[src/rtl/pe_pkg.sv]
// Shared types and constants for the systolic MAC processing element.
// State encoding, default widths and the fixed-point constant helpers used for rounding and clamping.
package pe_pkg;

  localparam int DATA_W_DEF    = 32;
  localparam int FRAC_BITS_DEF = 23;
  localparam int ACC_W_DEF     = 48;
  localparam int K_W_DEF       = 16;

  localparam logic [1:0] ST_IDLE  = 2'd0;
  localparam logic [1:0] ST_ACCUM = 2'd1;
  localparam logic [1:0] ST_DONE  = 2'd2;
  localparam logic [1:0] ST_DRAIN = 2'd3;

  typedef enum logic [1:0] {
    IDLE  = ST_IDLE,
    ACCUM = ST_ACCUM,
    DONE  = ST_DONE,
    DRAIN = ST_DRAIN
  } pe_state_t;

  // Half an LSB of the rescaled product; zero when there are no fractional bits.
  function automatic logic signed [127:0] round_const(input int frac);
    return (frac > 0) ? (128'sd1 <<< (frac - 1)) : 128'sd0;
  endfunction

  function automatic logic signed [127:0] smax(input int w);
    return (128'sd1 <<< (w - 1)) - 128'sd1;
  endfunction

  function automatic logic signed [127:0] smin(input int w);
    return -(128'sd1 <<< (w - 1));
  endfunction

endpackage

[src/rtl/fxp_mul_round.sv]
// Fixed-point multiply: full-width signed product, optional round-half-up, arithmetic rescale to ACC_W.
// Purely combinational (latency 0); no flow control.
module fxp_mul_round
  import pe_pkg::*;
#(
  parameter int DATA_W    = DATA_W_DEF,
  parameter int FRAC_BITS = FRAC_BITS_DEF,
  parameter int ACC_W     = ACC_W_DEF,
  parameter int ROUND     = 1
) (
  input  logic signed [DATA_W-1:0] a,
  input  logic signed [DATA_W-1:0] b,
  output logic signed [ACC_W-1:0]  p
);

  localparam int PW = 2 * DATA_W;
  localparam logic signed [PW-1:0] RC = PW'(round_const(FRAC_BITS));

  logic signed [PW-1:0] full;
  logic signed [PW-1:0] biased;
  logic signed [PW-1:0] shifted;

  // Sign-extended operands give the exact product modulo 2^PW, which is the full product.
  assign full    = {{DATA_W{a[DATA_W-1]}}, a} * {{DATA_W{b[DATA_W-1]}}, b};
  assign biased  = (ROUND != 0) ? full + RC : full;
  assign shifted = biased >>> FRAC_BITS;

  generate
    if (ACC_W > PW) begin : g_extend
      assign p = {{(ACC_W - PW){shifted[PW-1]}}, shifted};
    end else begin : g_narrow
      assign p = shifted[ACC_W-1:0];
      if (ACC_W < PW) begin : g_drop
        logic unused_hi;
        assign unused_hi = ^shifted[PW-1:ACC_W];
      end
    end
  endgenerate

endmodule

[src/rtl/systolic_mac_pe.sv]
// Systolic MAC PE: forwards operands (latency 1), accumulates k_len aligned products, drains results by shifting.
// No backpressure; misaligned beats set err. Define PE_SATURATE_EN for saturating accumulate/narrowing with ovf.
module systolic_mac_pe
  import pe_pkg::*;
#(
  parameter int DATA_W    = DATA_W_DEF,
  parameter int FRAC_BITS = FRAC_BITS_DEF,
  parameter int ACC_W     = ACC_W_DEF,
  parameter int K_W       = K_W_DEF,
  parameter int ROUND     = 1
) (
  input  logic                     clk,
  input  logic                     reset_n,
  input  logic                     clear,
  input  logic [K_W-1:0]           k_len,
  input  logic                     drain,
  input  logic signed [DATA_W-1:0] side_in,
  input  logic                     side_valid_in,
  input  logic signed [DATA_W-1:0] top_in,
  input  logic                     top_valid_in,
  input  logic [DATA_W-1:0]        res_in,
  input  logic                     res_valid_in,
  output logic [DATA_W-1:0]        side_out,
  output logic                     side_valid_out,
  output logic [DATA_W-1:0]        top_out,
  output logic                     top_valid_out,
  output logic [DATA_W-1:0]        res_out,
  output logic                     res_valid_out,
  output logic                     done,
  output logic                     busy,
  output logic                     err,
  output logic                     ovf
);

  pe_state_t               state;
  logic signed [ACC_W-1:0] acc;
  logic signed [ACC_W-1:0] prod;
  logic signed [ACC_W-1:0] acc_next;
  logic [K_W-1:0]          count;
  logic [K_W-1:0]          klen_q;
  logic [DATA_W-1:0]       result_reg;
  logic [DATA_W-1:0]       res_narrow;
  logic                    clamp;
  logic                    both_valid;
  logic                    one_valid;
  logic                    fire;

  assign both_valid = side_valid_in & top_valid_in;
  assign one_valid  = side_valid_in ^ top_valid_in;
  assign fire       = (state == ACCUM) && both_valid;
  assign busy       = (state == ACCUM);

  fxp_mul_round #(
    .DATA_W   (DATA_W),
    .FRAC_BITS(FRAC_BITS),
    .ACC_W    (ACC_W),
    .ROUND    (ROUND)
  ) u_mul (
    .a(side_in),
    .b(top_in),
    .p(prod)
  );

`ifdef PE_SATURATE_EN
  localparam logic signed [ACC_W-1:0] ACC_MAX = ACC_W'(smax(ACC_W));
  localparam logic signed [ACC_W-1:0] ACC_MIN = ACC_W'(smin(ACC_W));
  localparam logic signed [ACC_W-1:0] RES_MAX = ACC_W'(smax(DATA_W));
  localparam logic signed [ACC_W-1:0] RES_MIN = ACC_W'(smin(DATA_W));

  logic signed [ACC_W-1:0] acc_sum;
  logic                    add_clamp;

  always_comb begin
    acc_sum    = acc + prod;
    // Signed overflow: operands agree in sign but the sum does not.
    add_clamp  = (acc[ACC_W-1] == prod[ACC_W-1]) && (acc_sum[ACC_W-1] != acc[ACC_W-1]);
    acc_next   = add_clamp ? (acc[ACC_W-1] ? ACC_MIN : ACC_MAX) : acc_sum;
    res_narrow = acc_next[DATA_W-1:0];
    clamp      = add_clamp;
    if (acc_next > RES_MAX) begin
      res_narrow = RES_MAX[DATA_W-1:0];
      clamp      = 1'b1;
    end else if (acc_next < RES_MIN) begin
      res_narrow = RES_MIN[DATA_W-1:0];
      clamp      = 1'b1;
    end
  end
`else
  assign acc_next   = acc + prod;
  assign res_narrow = acc_next[DATA_W-1:0];
  assign clamp      = 1'b0;
`endif

  always_ff @(posedge clk or negedge reset_n) begin
    if (!reset_n) begin
      state          <= IDLE;
      acc            <= '0;
      count          <= '0;
      klen_q         <= '0;
      result_reg     <= '0;
      side_out       <= '0;
      side_valid_out <= 1'b0;
      top_out        <= '0;
      top_valid_out  <= 1'b0;
      res_out        <= '0;
      res_valid_out  <= 1'b0;
      done           <= 1'b0;
      err            <= 1'b0;
      ovf            <= 1'b0;
    end else begin
      side_out       <= side_in;
      side_valid_out <= side_valid_in;
      top_out        <= top_in;
      top_valid_out  <= top_valid_in;
      done           <= 1'b0;
      res_valid_out  <= 1'b0;
      if (clear) begin
        acc    <= '0;
        count  <= '0;
        err    <= 1'b0;
        ovf    <= 1'b0;
        klen_q <= k_len;
        if (k_len == '0) begin
          state      <= DONE;
          result_reg <= '0;
          done       <= 1'b1;
        end else begin
          state <= ACCUM;
        end
      end else begin
        case (state)
          ACCUM: begin
            if (one_valid) err <= 1'b1;
            if (fire) begin
              acc   <= acc_next;
              count <= count + K_W'(1);
              ovf   <= ovf | clamp;
              if (count + K_W'(1) == klen_q) begin
                state      <= DONE;
                result_reg <= res_narrow;
                done       <= 1'b1;
              end
            end
          end
          DONE: begin
            if (both_valid) err <= 1'b1;
            if (drain) begin
              state         <= DRAIN;
              res_out       <= result_reg;
              res_valid_out <= 1'b1;
            end
          end
          DRAIN: begin
            if (both_valid) err <= 1'b1;
            res_out       <= res_in;
            res_valid_out <= res_valid_in;
          end
          default: ;
        endcase
      end
    end
  end

endmodule

[config.mk]
export PLATFORM = asap7
export DESIGN_NAME = systolic_mac_pe
export DESIGN_NICKNAME = d
export VERILOG_FILES = /design/src/rtl/pe_pkg.sv /design/src/rtl/fxp_mul_round.sv /design/src/rtl/systolic_mac_pe.sv
export SDC_FILE = /design/constraint.sdc
export NUM_CORES = 2
export LEC_CHECK = 0
export ABC_AREA = 1
export BUFFER_PORTS_ARGS = -buffer_cell BUFx2_ASAP7_75t_R
export CORE_UTILIZATION = 55
export CORNER = WC
export DETAILED_ROUTE_END_ITERATION = 10
export GPL_TIMING_DRIVEN = 0
export PLACE_DENSITY_LB_ADDON = 0.05
export REMOVE_ABC_BUFFERS = 1
export SLEW_MARGIN = 30
export SYNTH_ARGS = -nofsm -noshare
export SYNTH_HDL_FRONTEND = slang
export SYNTH_SLANG_ARGS = --single-unit
[constraint.sdc]
# times in ps, capacitances in fF
create_clock -name clk -period 3990 [get_ports clk]
set_clock_uncertainty 20 [all_clocks]
set_input_delay 399 -clock clk [delete_from_list [all_inputs] [get_ports clk]]
set_output_delay 399 -clock clk [all_outputs]
set_load 5 [all_outputs]
==> tab_implementation.tex <==
\begin{tabular}{lr}
\hline
Metric & Value \\
\hline
\multicolumn{2}{l}{\textbf{Floorplanning}} \\
\quad Top Ports & 222 \\
\quad Area of the die & 1320 sq um \\
\quad Width of the die & 36.4 um \\
\quad Starting Density & 0.557 \\
\quad Overall die height & 36.4 um \\
\quad Area inside the core boundary & 1170 sq um \\
\quad Num rows & 126 \\
\multicolumn{2}{l}{\textbf{Run}} \\
\quad Max-cap violations & 0 \\
\multicolumn{2}{l}{\textbf{Placement}} \\
\quad Quantity of I/O buffers inserted on ports & 220 \\
\quad Final estimated routing congestion in global placement & 0.602 \\
\quad Detailed-placement wirelength estimate & 11,400 um \\
\quad Number of placed instances with taps included & 6,656 \\
\quad Cell area after placement & 679 sq um \\
\multicolumn{2}{l}{\textbf{CTS}} \\
\quad Clock latency of the later-clocked register in the worst-skew pair & 133 ps \\
\quad Total CTS buffers & 17 \\
\quad CTS Root Cell & BUFx8\_ASAP7\_75t\_R \\
\quad Clock tree from TritonCTS & built \\
\quad Hold buffers post-CTS & 0 \\
\quad Worst-case clock buffer depth & 2 \\
\quad Number of H-tree levels & 4 \\
\quad TritonCTS Sinks & 199 \\
\quad Clock slew at reported path FFs & 25 ps \\
\quad Post\_cts resized & 0 \\
\quad Post-CTS setup repair buffer count & 0 \\
\multicolumn{2}{l}{\textbf{Route}} \\
\quad Detail Route M4 WL & 1370 um \\
\quad Mean routed wirelength per cell & 2.00 um \\
\quad Post-Route WL & 13,400 um \\
\quad Number of vias per cell & 6.48 \\
\quad M3 wirelength from detailed routing & 6830 um \\
\quad Violation count after the first detailed-routing iteration & 899 \\
\quad Residual DRC & 0 \\
\quad Final antenna-violating net count & 0 \\
\quad Number of detailed-route iterations in the first pass & 4 \\
\quad M2 WL & 5020 um \\
\quad Via count & 43,500 \\
\multicolumn{2}{l}{\textbf{STA}} \\
\quad Share of the clock period used by the worst path after layout & 0.555 \\
\quad Count of final setup violators & 0 \\
\quad Worst-Margin Slew & 216 ps \\
\quad Total negative setup slack & 0 ps \\
\quad Shortest clock period the worst path allows after layout & 2214 ps \\
\quad Highest achievable clock rate & 452 MHz \\
\quad RSZ-0062 raised after global routing & no \\
\quad Number of max-slew violations in the final report & 0 \\
\quad Fin. Hold Viols & 0 \\
\quad Worst-case headroom to the max-slew limit & 0.326 \\
\multicolumn{2}{l}{\textbf{Yosys}} \\
\quad Most frequently used flop master after synthesis & DFFASRHQNx1\_ASAP7\_75t\_R \\
\quad Share of the synthesized area in the top cell type & 0.284 \\
\quad Post-synthesis instance area & 650 sq um \\
\quad Library cell occupying the most area in the post-synthesis netlist & FAx1\_ASAP7\_75t\_R \\
\quad Async SR Flop Fraction & 1.00 \\
\quad Gate Count Post-Synth & 6,114 \\
\quad Post-Synthesis Mean Instance Area & 0.106 sq um \\
\quad Fraction of the yosys area taken by sequential cells & 0.116 \\
\quad Post-synthesis register bit count & 199 \\
\quad Main area contributors after synthesis & FAx1\_ASAP7\_75t\_R, AND2x2\_ASAP7\_75t\_R, INVx1\_ASAP7\_75t\_R, DFFASRHQNx1\_ASAP7\_75t\_R, XOR2x2\_ASAP7\_75t\_R \\
\quad Yosys Warn Count & 1 \\
\quad Distinct cell type count of the synthesized netlist & 40 \\
\multicolumn{2}{l}{\textbf{Setup path}} \\
\quad Worst Setup End Kind & flop \\
\quad Maximum fanout count along the critical path & 30 \\
\quad Critical path start-end classification & in -> reg \\
\quad Critical Path RT & 4054 ps \\
\quad Most used cell, CP & FAx1\_ASAP7\_75t\_R \\
\quad Cell with the biggest individual delay on the critical path & FAx1\_ASAP7\_75t\_R \\
\quad CP startpoint kind & primary input \\
\quad Largest stage delay on the critical path & 119 ps \\
\quad Arrival time at the worst endpoint & 2278 ps \\
\multicolumn{2}{l}{\textbf{Layout}} \\
\quad Footprint of the multi-input gates & 465 sq um \\
\quad Number of inserted diodes & 0 \\
\quad Filler cell count in the final layout & 6,953 \\
\quad Final standard cell count with taps included and fillers excluded & 6,709 \\
\quad Post-layout instance area & 692 sq um \\
\quad FF+latch area & 75.4 sq um \\
\quad Synthesis-to-layout area growth & 6.53\% \\
\quad Post-layout net count & 7,402 \\
\quad Proportion of layout cells with a drive suffix above 1 & 0.294 \\
\multicolumn{2}{l}{\textbf{Global routing}} \\
\quad Via count of the first global-routing pass & 42,800 \\
\quad Maximum number of pins on one net before global-route repair & 49 \\
\quad Global-route wire length before repair & 22,000 um \\
\quad Most Used Layer, Global Route & M2 \\
\quad GR Util M3 & 0.268 \\
\quad Global Route M2 Usage & 0.318 \\
\quad GRT overflow & 0 \\
\quad Total Routing Usage GR & 0.129 \\
\quad M4 routing resource usage after global routing & 0.0290 \\
\multicolumn{2}{l}{\textbf{Hold path}} \\
\quad Type of the tightest min-delay check & reg -> reg \\
\multicolumn{2}{l}{\textbf{Status}} \\
\quad Result of the run & complete, no violations \\
\hline
\end{tabular}
stage by stage:
step | hold slack, ps | util | setup slack (ps)
final | 62.5 | 0.593 | 1776
after global routing | 67.2 | 0.593 | 1698
after CTS | 63.2 | 0.590 | 1799
after detailed placement | 63.5 | 0.582 | 1659
after global placement | 62.3 | 0.567 | 1484
after floorplan | 59.0 | - | 1826
worst paths after layout:
kind	start	to	slack, ps	depth (start not counted)
max in group asynchronous	reset_n	side_out[29]$_DFF_PN0_	3466	4
min in group asynchronous	reset_n	side_out[3]$_DFF_PN0_	257	1
setup / recovery	side_in[31]	acc[31]$_DFFE_PN0P_	1776	40
setup reg to reg	count[0]$_DFFE_PN0P_	result_reg[5]$_DFFE_PN0P_	3004	21
hold reg to reg	acc[1]$_DFFE_PN0P_	acc[1]$_DFFE_PN0P_	63	1
hold / removal	acc[1]$_DFFE_PN0P_	acc[1]$_DFFE_PN0P_	63	1
cell usage in the layout (no fill, tap or decap), drive strengths merged, types with 199 or more instances in the layout:
cell,instances
AO21,201
TIEHI,199
XOR2,306
FA,903
NOR2,320
INV,1986
AND2,1051
BUF,364
DFFASRHQN,199
NAND2,240
Yosys cell counts (8+ instances only):
master and count:
NAND2x2_ASAP7_75t_R 18, DFFASRHQNx1_ASAP7_75t_R 199, OR3x1_ASAP7_75t_R 42, FAx1_ASAP7_75t_R 903, NAND2x1_ASAP7_75t_R 222, XNOR2x2_ASAP7_75t_R 32
AND3x1_ASAP7_75t_R 36, XOR2x2_ASAP7_75t_R 304, AO32x1_ASAP7_75t_R 48, INVx2_ASAP7_75t_R 8, INVx1_ASAP7_75t_R 1972, AND2x2_ASAP7_75t_R 1050
MAJx2_ASAP7_75t_R 10, NOR2x1_ASAP7_75t_R 313, NAND3x1_ASAP7_75t_R 23, AO21x1_ASAP7_75t_R 201, OR2x2_ASAP7_75t_R 9, AOI21x1_ASAP7_75t_R 162
OA21x2_ASAP7_75t_R 51, AO22x1_ASAP7_75t_R 32, BUFx2_ASAP7_75t_R 295, OAI21x1_ASAP7_75t_R 142
layout make-up:
type,count,area share
multi-input combinational,3634,0.673
inverter,1981,0.126
sequential,199,0.109
timing repair buffer,347,0.0528
tap,316,0.0133
tie,200,0.0126
clock buffer,17,0.00767
clock inverter,15,0.00645
kinds of logic after synthesis:
group,after synthesis,synth area share
compound gates,644,0.107
xor+xnor,339,0.0838
fa+ha+maj,913,0.286
buf+inv,2279,0.167
flops,199,0.116
other cells,2,0.000135
simple gates,1738,0.240
metal layers:
layer	vias to the layer above	part of all wire
M1	15500	-
M2	25600	0.37
M3	2186	0.51
M4	173	0.10
M5	2	0.013
M6	2	0
M7	-	0.00030
critical path: cells and delay by family:
| family | cells | cell delay [ps] |
|---|---|---|
| XOR/XNOR | 4 | 249 |
| AO/OA/AOI/OAI | 5 | 175 |
| buffers and inverters | 10 | 400 |
| AND/OR/NAND/NOR | 15 | 522 |
| adder cells (fa/ha/maj) | 6 | 509 |
Power is left out: the tool's default activity adds up to more than one toggle a clock period on the data nets, which glitch-free logic cannot reach.
